--- src/rtl/q_event_counter.sv ---
// rtl/q_event_counter.sv - synchronized Q-edge event counter with saturating count, sticky overflow and snapshot handshake (optional macro FALL_EDGE_COUNT_EN)
module q_event_counter #(
   parameter int CNT_W = 8
) (
   input  logic             clk,
   input  logic             rst_n,
   input  logic             q_in,
   input  logic             clr_cnt,
   input  logic             snap_req,
   input  logic             snap_ready,
   output logic             snap_valid,
   output logic [CNT_W-1:0] snap_data,
   output logic             ovf
);

   typedef enum logic {
      IDLE = 1'b0,
      HOLD = 1'b1
   } state_t;

   localparam logic [CNT_W-1:0] CNT_MAX = '1;
   localparam logic [CNT_W-1:0] CNT_ONE = {{(CNT_W-1){1'b0}}, 1'b1};

   logic             s1;
   logic             s2;
   logic             q_d;
   logic [1:0]       arm_cnt;
   logic             armed;
   logic             rise_ev;
   logic             fall_ev;
   logic             event_hit;
   logic [CNT_W-1:0] count;
   state_t           state;
   state_t           state_next;
   logic             load;

   // Two-flop synchronizer for the asynchronous latch output, plus one delay stage for edge detection
   always_ff @(posedge clk) begin
      if (!rst_n) begin
         s1  <= 1'b0;
         s2  <= 1'b0;
         q_d <= 1'b0;
      end else begin
         s1  <= q_in;
         s2  <= s1;
         q_d <= s2;
      end
   end

   // Arming delay: edges are ignored until the synchronizer pipeline holds real samples,
   // so a level already present at reset release becomes the baseline
   always_ff @(posedge clk) begin
      if (!rst_n) begin
         arm_cnt <= 2'd0;
      end else if (arm_cnt != 2'd3) begin
         arm_cnt <= arm_cnt + 2'd1;
      end
   end

   assign armed   = (arm_cnt == 2'd3);
   assign rise_ev = s2 & ~q_d & armed;
`ifdef FALL_EDGE_COUNT_EN
   assign fall_ev = ~s2 & q_d & armed;
`else
   assign fall_ev = 1'b0;
`endif
   // Rise and fall cannot coincide, so at most one increment per cycle
   assign event_hit = rise_ev | fall_ev;

   // Saturating counter with sticky overflow; clear takes priority over a same-cycle event
   always_ff @(posedge clk) begin
      if (!rst_n) begin
         count <= '0;
         ovf   <= 1'b0;
      end else if (clr_cnt) begin
         count <= '0;
         ovf   <= 1'b0;
      end else if (event_hit) begin
         if (count == CNT_MAX) begin
            ovf <= 1'b1;
         end else begin
            count <= count + CNT_ONE;
         end
      end
   end

   // Snapshot FSM state register
   always_ff @(posedge clk) begin
      if (!rst_n) begin
         state <= IDLE;
      end else begin
         state <= state_next;
      end
   end

   // Snapshot FSM next state: capture in IDLE, wait for acceptance in HOLD
   always_comb begin
      state_next = state;
      load       = 1'b0;
      case (state)
         IDLE: begin
            if (snap_req) begin
               load       = 1'b1;
               state_next = HOLD;
            end
         end
         HOLD: begin
            if (snap_ready) begin
               state_next = IDLE;
            end
         end
         default: state_next = IDLE;
      endcase
   end

   // Snapshot register captures the count as it stands before this cycle's update
   always_ff @(posedge clk) begin
      if (!rst_n) begin
         snap_data <= '0;
      end else if (load) begin
         snap_data <= count;
      end
   end

   assign snap_valid = (state == HOLD);

endmodule

--- config.mk ---
export PLATFORM = ihp-sg13g2
export DESIGN_NAME = q_event_counter
export DESIGN_NICKNAME = d
export VERILOG_FILES = /design/src/rtl/q_event_counter.sv
export SDC_FILE = /design/constraint.sdc
export NUM_CORES = 1
export LEC_CHECK = 0
export BUFFER_PORTS_ARGS = -buffer_cell sg13g2_buf_2
export CORE_AREA = 17 17 80 83
export DETAILED_ROUTE_END_ITERATION = 16
export DIE_AREA = 0 0 97 100
export PLACE_DENSITY = 0.67
export RECOVER_POWER = 100
export SLEW_MARGIN = 20
export SYNTH_ARGS = -nofsm -noshare
export SYNTH_HDL_FRONTEND = slang
export SYNTH_SLANG_ARGS = --single-unit
--- constraint.sdc ---
create_clock -name clk -period 2.6 [get_ports clk]
set_input_delay 0.52 -clock clk [delete_from_list [all_inputs] [get_ports clk]]
set_output_delay 0.52 -clock clk [all_outputs]
set_load 0.05 [all_outputs]
-- Word-level counts from Yosys, hierarchy flattened
Index checks and enable logic that the tools add are counted.
- flip-flop bits (word level): 23
- bits of input ports: 6
- output and inout port bits: 10
- word-level logic and storage cells: 26
- $add $sub $neg: 2
- eq/ne operators: 3
- mux-type cells: 4
- bitwise operators: 6
- reductions and logical operators: 3
- operators with widths (operator ; number):
    $add A8 B1 Y8 const B ; 1
    $eq A8 B8 Y1 const B ; 1
    $not A1 Y1 ; 4
    $reduce_and A2 Y1 ; 2
    $mux W1 ; 3
    $add A2 B1 Y2 const B ; 1
    $and A1 B1 Y1 ; 2
    $eq A2 B2 Y1 const B ; 1
    $ne A2 B2 Y1 const B ; 1
    $pmux W1 S2 ; 1
    $reduce_or A2 Y1 ; 1

-- Logic depth before layout (Yosys ltp)
Gate-level depths: netlist of the first run.
- depth in word-level cells: 4
- gate-level depth with buffers: 4
- gate-level depth less buffers: 4

-- Least setup slack after synthesis of the first run
OpenSTA, ideal clock, no wires.
- path type: in2reg
- from: input snap_req
- to: register snap_data[0]
- library setup time: 117 ps
- arrival time: 1009 ps
- data required time: 2483 ps
- setup slack: 1474 ps
- stages: 4
- buffers on the path: 1
- cells stage by stage: nor2b_1 -> buf_2 -> mux2_2 -> and2_1
- word-level cells in the longest chain between the ends: 2
- RTL lines (what ; RTL line ; text):
    start, declared ; 9 ; input logic snap_req,
    $mux W1 ; 102 ; if (snap_req) begin
    $mux W1 ; 100 ; case (state)
    end signal, assigned ; 121 ; snap_data <= count;
    end, declared ; 12 ; output logic [CNT_W-1:0] snap_data,
No other way between the ends.
A chain may end at the register's enable or synchronous reset.

-- Worst setup path after layout of the first run
- from: register state, in the netlist snap_valid
- to: output snap_valid
- RTL lines (what ; RTL line ; text):
    start, declared ; 33 ; state_t state;
    start signal, assigned ; 92 ; state <= state_next;
    end, declared ; 11 ; output logic snap_valid,
No word-level cell between the ends.

==> run_results.csv, run 1 <==
group,metric,value,unit
power,leakagePower,104.8,nW
critical_path,path_max_fanout,3,
die,nWellTaps,0,
run_status,status,"finished clean",
cts,cts_tree,"done",
critical_path,worstPathRequired,2.08,ns
logic_synthesis,netlist_instances,95,
cts,clockBufferDepth,2,
global_route,grt_overflow,0,
layout,nets,145,
global_route,grt_pass1_wl,4507,um
power,peakVddDrop,1.503,mV
critical_path,path_buf_inv,1,
critical_path,startpoint,"snap_valid$_SDFF_PN0_",
sta,period_minus_slack,1.137,ns
drt,viasPerCell,5.101,
critical_path,slowest_delay,0.21,ns
sta,relSlewSlack,88.47,%
drt,wl_per_cell,19.41,um
critical_path,setup.worst_path.start_class,"register",
critical_path,path_class,"reg -> out",
drt,routed_wl,2678,um
critical_path,crit_chain,"buf_1",
die,pin_count,16,
worst_hold_path,hold_path_end,"s2$_SDFF_PN0_",
layout,utilization,57.45,%
cts,cts_hold_buf,0,
cts,cts.sinks,23,
cts,htree_num_levels,2,
sta,fmax,879.8,MHz
cts,cts_resized,0,
cts,cts_root_buf,"buf_2",
logic_synthesis,yosysSeqAreaShare,60.29,%
global_route,grt_use_total,4.580,%
global_route,grt_max_degree,9,
drt,drt_first_iter_violations,54,
sta,hold_viol,0,
logic_synthesis,ys_types,22,
critical_path,end_kind,"output pin",
layout,fill_cells,222,
sta,tightest_slew,0.2892,ns
die,coreArea,0.003774,sq mm
logic_synthesis,synth_area,0.001869,sq mm
worst_hold_path,whs_path_depth,1,
layout,antenna_cells,0,
die,row_count,16,
critical_path,crit_slowest_cell,"dfrbpq_1",
sta,fin_skew,0.002974,ns
job,cap_viol_max_count,0,
drt,drc_errors,0,
sta,setup_viol,0,
critical_path,worstReg2RegEnd,"count[6]$_SDFFE_PP0P_",
layout,area_growth,16.02,%
critical_path,rr_startpoint,"count[0]$_SDFFE_PP0P_",
die,start_util,49.52,%
worst_hold_path,hp-start,"s1$_SDFF_PN0_",
place,portBuffers,15,
logic_synthesis,ys.warnings.count,1,
sta,rsz0062_at_grt,"false",
logic_synthesis,synth.avg_cell_area,19.67,sq um
critical_path,reg2regPathDepth,4,
sta,slew_violations,0,
global_route,antenna_found_initial,0,
critical_path,cp.arrival,0.62,ns
die,die_y,100,um
cts,cts_buffers,5,
drt,num_vias,704,
cts,path_clk_slew,0.06,ns
logic_synthesis,synth-seq-cells,23,
worst_hold_path,hp-class,"reg -> reg",
layout,drive_gt1_share,7.246,%
die,dieArea,0.009700,sq mm
place,gp_congestion,0.4546,
drt,ant_nets,0,
critical_path,r2r_slack,1.50,ns
sta,finalCritPeriodShare,43.71,%
global_route,grt_pass1_vias,768,
cts,cts_setup_buffers,0,
power,p_per_area,284.4,mW/mm^2
sta,tns,0,ns
cts,clk_latency,0.20,ns
die,die_w,97,um
drt,first_pass_iters,4,
critical_path,cp_top_family,"flip-flops",
sta,drv_fanout,0,
place,hpwl,2112,um
-- where the power goes --
| part | internal [W] | switching (W) |
|---|---|---|
| logic | 0.0000101 | 0.0000140 |
| clock network | 0.0000396 | 0.0000708 |
| registers | 0.000480 | 0.00000188 |
| total | 0.000530 | 0.0000866 |
-- logic make-up (layout without fill, tap and decap cells) --
kind of cell | count (synthesis) | in the layout | synth area share, %
other cells | 1 | 23 | 0.3883
compound gates | 11 | 11 | 5.534
simple gates | 46 | 46 | 23.79
mux | 8 | 8 | 7.864
flops | 23 | 23 | 60.29
buf+inv | 6 | 27 | 2.136
-- worst max path at each step --
stage,endpoint,slack (ns),depth (start not counted)
finish,snap_valid,1.46,1
global route,count[6]$_SDFFE_PP0P_,1.34,4
CTS,snap_data[0]$_SDFFE_PN0P_,1.50,5
global placement,snap_data[0]$_SDFFE_PN0P_,1.31,5
floorplan,snap_data[0]$_SDFFE_PN0P_,1.47,4
detailed placement,snap_data[0]$_SDFFE_PN0P_,1.27,5
-- metal layers --
metal | track usage [%] | wire [um] | part of all wire [%]
Metal5 | 0 | 0 | 0
Metal2 | 12.15 | 1575 | 59
Metal3 | 6.950 | 1078 | 40
Metal4 | 0 | 24 | 0.90
-- area by class of cell --
| type | count | area [sq um] | share of cell area [%] |
|---|---|---|---|
| clock buffers | 5 | 45.36 | 2.092 |
| tie cells | 23 | 166.9 | 7.699 |
| multi-input cells | 65 | 669.5 | 30.88 |
| clock inverters | 1 | 5.443 | 0.2510 |
| flip-flops and latches | 23 | 1127 | 51.97 |
| repair buffers | 18 | 137.9 | 6.360 |
| inverters | 3 | 16.33 | 0.7531 |
-- registers in the layout, indices dropped and copies added (netlist names) --
name,cells
ovf,1
arm_cnt,2
q_d,1
s1,1
s2,1
snap_valid,1
count,8
snap_data,8
-- cell usage in the layout (no fill, tap or decap), drive strengths merged, types with 6 or more instances in the layout --
master / instances
nor2: 6
buf: 23
and2: 13
dfrbpq: 23
nor3: 6
mux2: 8
tiehi: 23
a21oi: 7
-- through the flow --
step | instance area, sq um | power (W) | cells | hold WS, ns | setup WS (ns)
floorplan | 2029 | 0.0005097 | 117 | 0.2490 | 1.474
global placement | 2163 | 0.0005151 | 132 | 0.2536 | 1.306
detailed placement | 2163 | 0.0005156 | 132 | 0.2539 | 1.265
CTS | 2214 | 0.0006214 | 138 | 0.2723 | 1.501
global route | 2168 | 0.0006380 | 138 | 0.2879 | 1.344
finish | 2168 | 0.0006166 | 138 | 0.2714 | 1.463
-- synthesized netlist by cell type (all sizes together) --
| library cell | number | area share, % |
|---|---|---|
| dfrbpq | 23 | 60 |
| tiehi | 1 | 0.39 |
| o21ai | 3 | 1.5 |
| nand2b | 4 | 1.9 |
| and2 | 13 | 6.3 |
| buf | 3 | 1.3 |
| inv | 3 | 0.87 |
| and3 | 3 | 2.0 |
| mux2 | 8 | 7.9 |
| or2 | 1 | 0.49 |
| nor3 | 6 | 3.7 |
| nor2b | 4 | 1.9 |
| nor4 | 2 | 1.7 |
| a21oi | 7 | 3.4 |
| nor2 | 6 | 2.3 |
| nand2 | 4 | 1.6 |
| nand4 | 3 | 1.7 |
| a21o | 1 | 0.68 |
Note: power is estimated with default switching activity, not from simulation.
==> run 2, diff against run 1 <==
==> constraint.sdc (replaced) <==
create_clock -name clk -period 1.1 [get_ports clk]
set_input_delay 0.22 -clock clk [delete_from_list [all_inputs] [get_ports clk]]
set_output_delay 0.22 -clock clk [all_outputs]
set_load 0.05 [all_outputs]
==> run 2 against run 1 <==
Design area increased by 1.5%. Sequential power increased by 140%. Global-route usage decreased by 0.36 points. Sequential cell count unchanged. Clock-buffer cell count unchanged. Wire length decreased by 5.6%. Non-clock buffer count increased by 1. Hold slack got worse by 0.094 ns. Critical path depth increased by 3. Combinational power increased by 140%. Highest routed layer is now Metal3. Clock power increased by 140%. Cell count increased by 0.72%.
==> run_results.csv, run 2 (synthesis gave the netlist of run 1 again) <==
group,metric,value,unit
power,internal_power,0.001252,W
power,pwr-share-seq,78.1,%
cts,cts_hold_buf,0,
critical_path,setup.worst_path.start_class,"register",
die,start_util,49.52,%
cts,cts_tree,"done",
drt,wl_per_cell,18.19,um
worst_hold_path,hp-class,"in -> reg",
global_route,grt_overflow,0,
layout,drive_gt1_share,9.353,%
power,swShare,14.12,%
critical_path,cp.arrival,1.10,ns
critical_path,rr_startpoint,"count[0]$_SDFFE_PP0P_",
run_status,status,"finished clean",
die,dieArea,0.009700,sq mm
sta,hold_viol,0,
sta,tns,0,ns
cts,path_clk_slew,0.07,ns
sta,period_minus_slack,1.015,ns
die,die_y,100,um
layout,utilization,58.32,%
job,cap_viol_max_count,0,
global_route,antenna_found_initial,0,
critical_path,path_max_fanout,6,
critical_path,crit_chain,"nand4_1 > nor4_2 > and3_1 > nor3_1",
critical_path,worstPathRequired,1.19,ns
power,p_per_area,662.6,mW/mm^2
sta,fmax,985.3,MHz
worst_hold_path,whs_path_depth,2,
die,coreArea,0.003774,sq mm
global_route,grt_use_total,4.223,%
layout,top_regs,"count x8, snap_data x8, arm_cnt x2",
place,portBuffers,15,
sta,relSlewSlack,89.82,%
power,leakagePower,104.8,nW
cts,cts.sinks,23,
drt,ant_nets,0,
drt,num_vias,697,
layout,area_growth,17.77,%
layout,fill_cells,212,
power,power_frac_clock,17.9,%
die,pin_count,16,
sta,tightest_slew,0.2552,ns
power,combPwrFrac,4.0,%
drt,first_pass_iters,4,
power,p_switching,0.0002060,W
critical_path,end_kind,"register",
cts,cts_resized,0,
sta,setup_viol,0,
worst_hold_path,hp-start,"q_in",
drt,drt_first_iter_violations,34,
cts,cts_buffers,5,
sta,fin_skew,0.004129,ns
place,gp_congestion,0.4540,
layout,antenna_cells,0,
power,peakVddDrop,2.735,mV
global_route,grt_pass1_wl,4255,um
sta,drv_fanout,0,
layout,nets,146,
drt,drc_errors,0,
cts,clk_latency,0.20,ns
cts,clockBufferDepth,2,
critical_path,startpoint,"count[0]$_SDFFE_PP0P_",
global_route,grt_max_degree,9,
critical_path,crit_slowest_cell,"nand4_1",
sta,finalCritPeriodShare,92.27,%
cts,cts_root_buf,"buf_2",
cts,cts_setup_buffers,0,
drt,viasPerCell,5.014,
die,row_count,16,
die,nWellTaps,0,
sta,rsz0062_at_grt,"false",
cts,htree_num_levels,2,
critical_path,slowest_delay,0.27,ns
critical_path,path_class,"reg -> reg",
critical_path,reg2regPathDepth,4,
drt,routed_wl,2529,um
sta,slew_violations,0,
sta,hold_slack,0.1771,ns
die,die_w,97,um
place,hpwl,2011,um
global_route,grt_pass1_vias,751,
layout,final_cell_mix,"dfrbpq_1 (23), tiehi (23), buf_1 (15)",
run 2: cell types whose count changed in the layout (fill, tap and decap cells not counted):
cell,delta
buf_1,+1
nor3_1,-2
nor3_2,+2
nor4_1,-1
nor4_2,+1
run 2: final cells by class:
type / instances / area (sq um) / share of cell area [%]
sequential: 23 / 1127 / 51.20
timing repair buffer: 19 / 145.2 / 6.595
multi-input combinational: 65 / 694.9 / 31.57
tie: 23 / 166.9 / 7.584
clock inverter: 1 / 5.443 / 0.2473
clock buffer: 5 / 45.36 / 2.061
inverter: 3 / 16.33 / 0.7420
run 2: worst paths after layout:
| check | slack [ns] | end |
|---|---|---|
| max | 0.09 | count[6]$_SDFFE_PP0P_ |
| min | 0.18 | s1$_SDFF_PN0_ |
| max reg2reg | 0.09 | count[6]$_SDFFE_PP0P_ |
| min reg2reg | 0.27 | s2$_SDFF_PN0_ |
run 2: through the flow:
stage	instance area [sq um]	power, W	std cells	setup WS [ns]
finish	2201	0.001458	139	0.08504
global route	2201	0.001511	139	0.004365
CTS	2228	0.001472	139	0.09066
detailed placement	2177	0.001221	133	0.1001
global placement	2177	0.001220	133	0.1412
floorplan	2029	0.001205	117	0.2086
run 2: power groups by stage:
stage / clock network (W) / logic (W) / registers [W]
floorplan: 0 / 0.0000410 / 0.00116
global placement: 0 / 0.0000606 / 0.00116
detailed placement: 0 / 0.0000611 / 0.00116
CTS: 0.000273 / 0.0000613 / 0.00114
global route: 0.000311 / 0.0000654 / 0.00113
finish: 0.000261 / 0.0000584 / 0.00114
run 2: critical path: cells and delay by family, from the launching register on:
kind	cells	cell delay, ns
AND/OR/NAND/NOR	4	0.67
flip-flops	1	0.24
run 2: per-layer routing:
metal | share of wire (%) | vias to the layer above | GRT usage, % | wire length, um
Metal5 | 0 | - | 0 | 0
Metal4 | 0 | 0 | 0 | 0
Metal1 | - | 405 | - | -
Metal2 | 59 | 292 | 11.03 | 1487
Metal3 | 41 | 0 | 6.532 | 1042
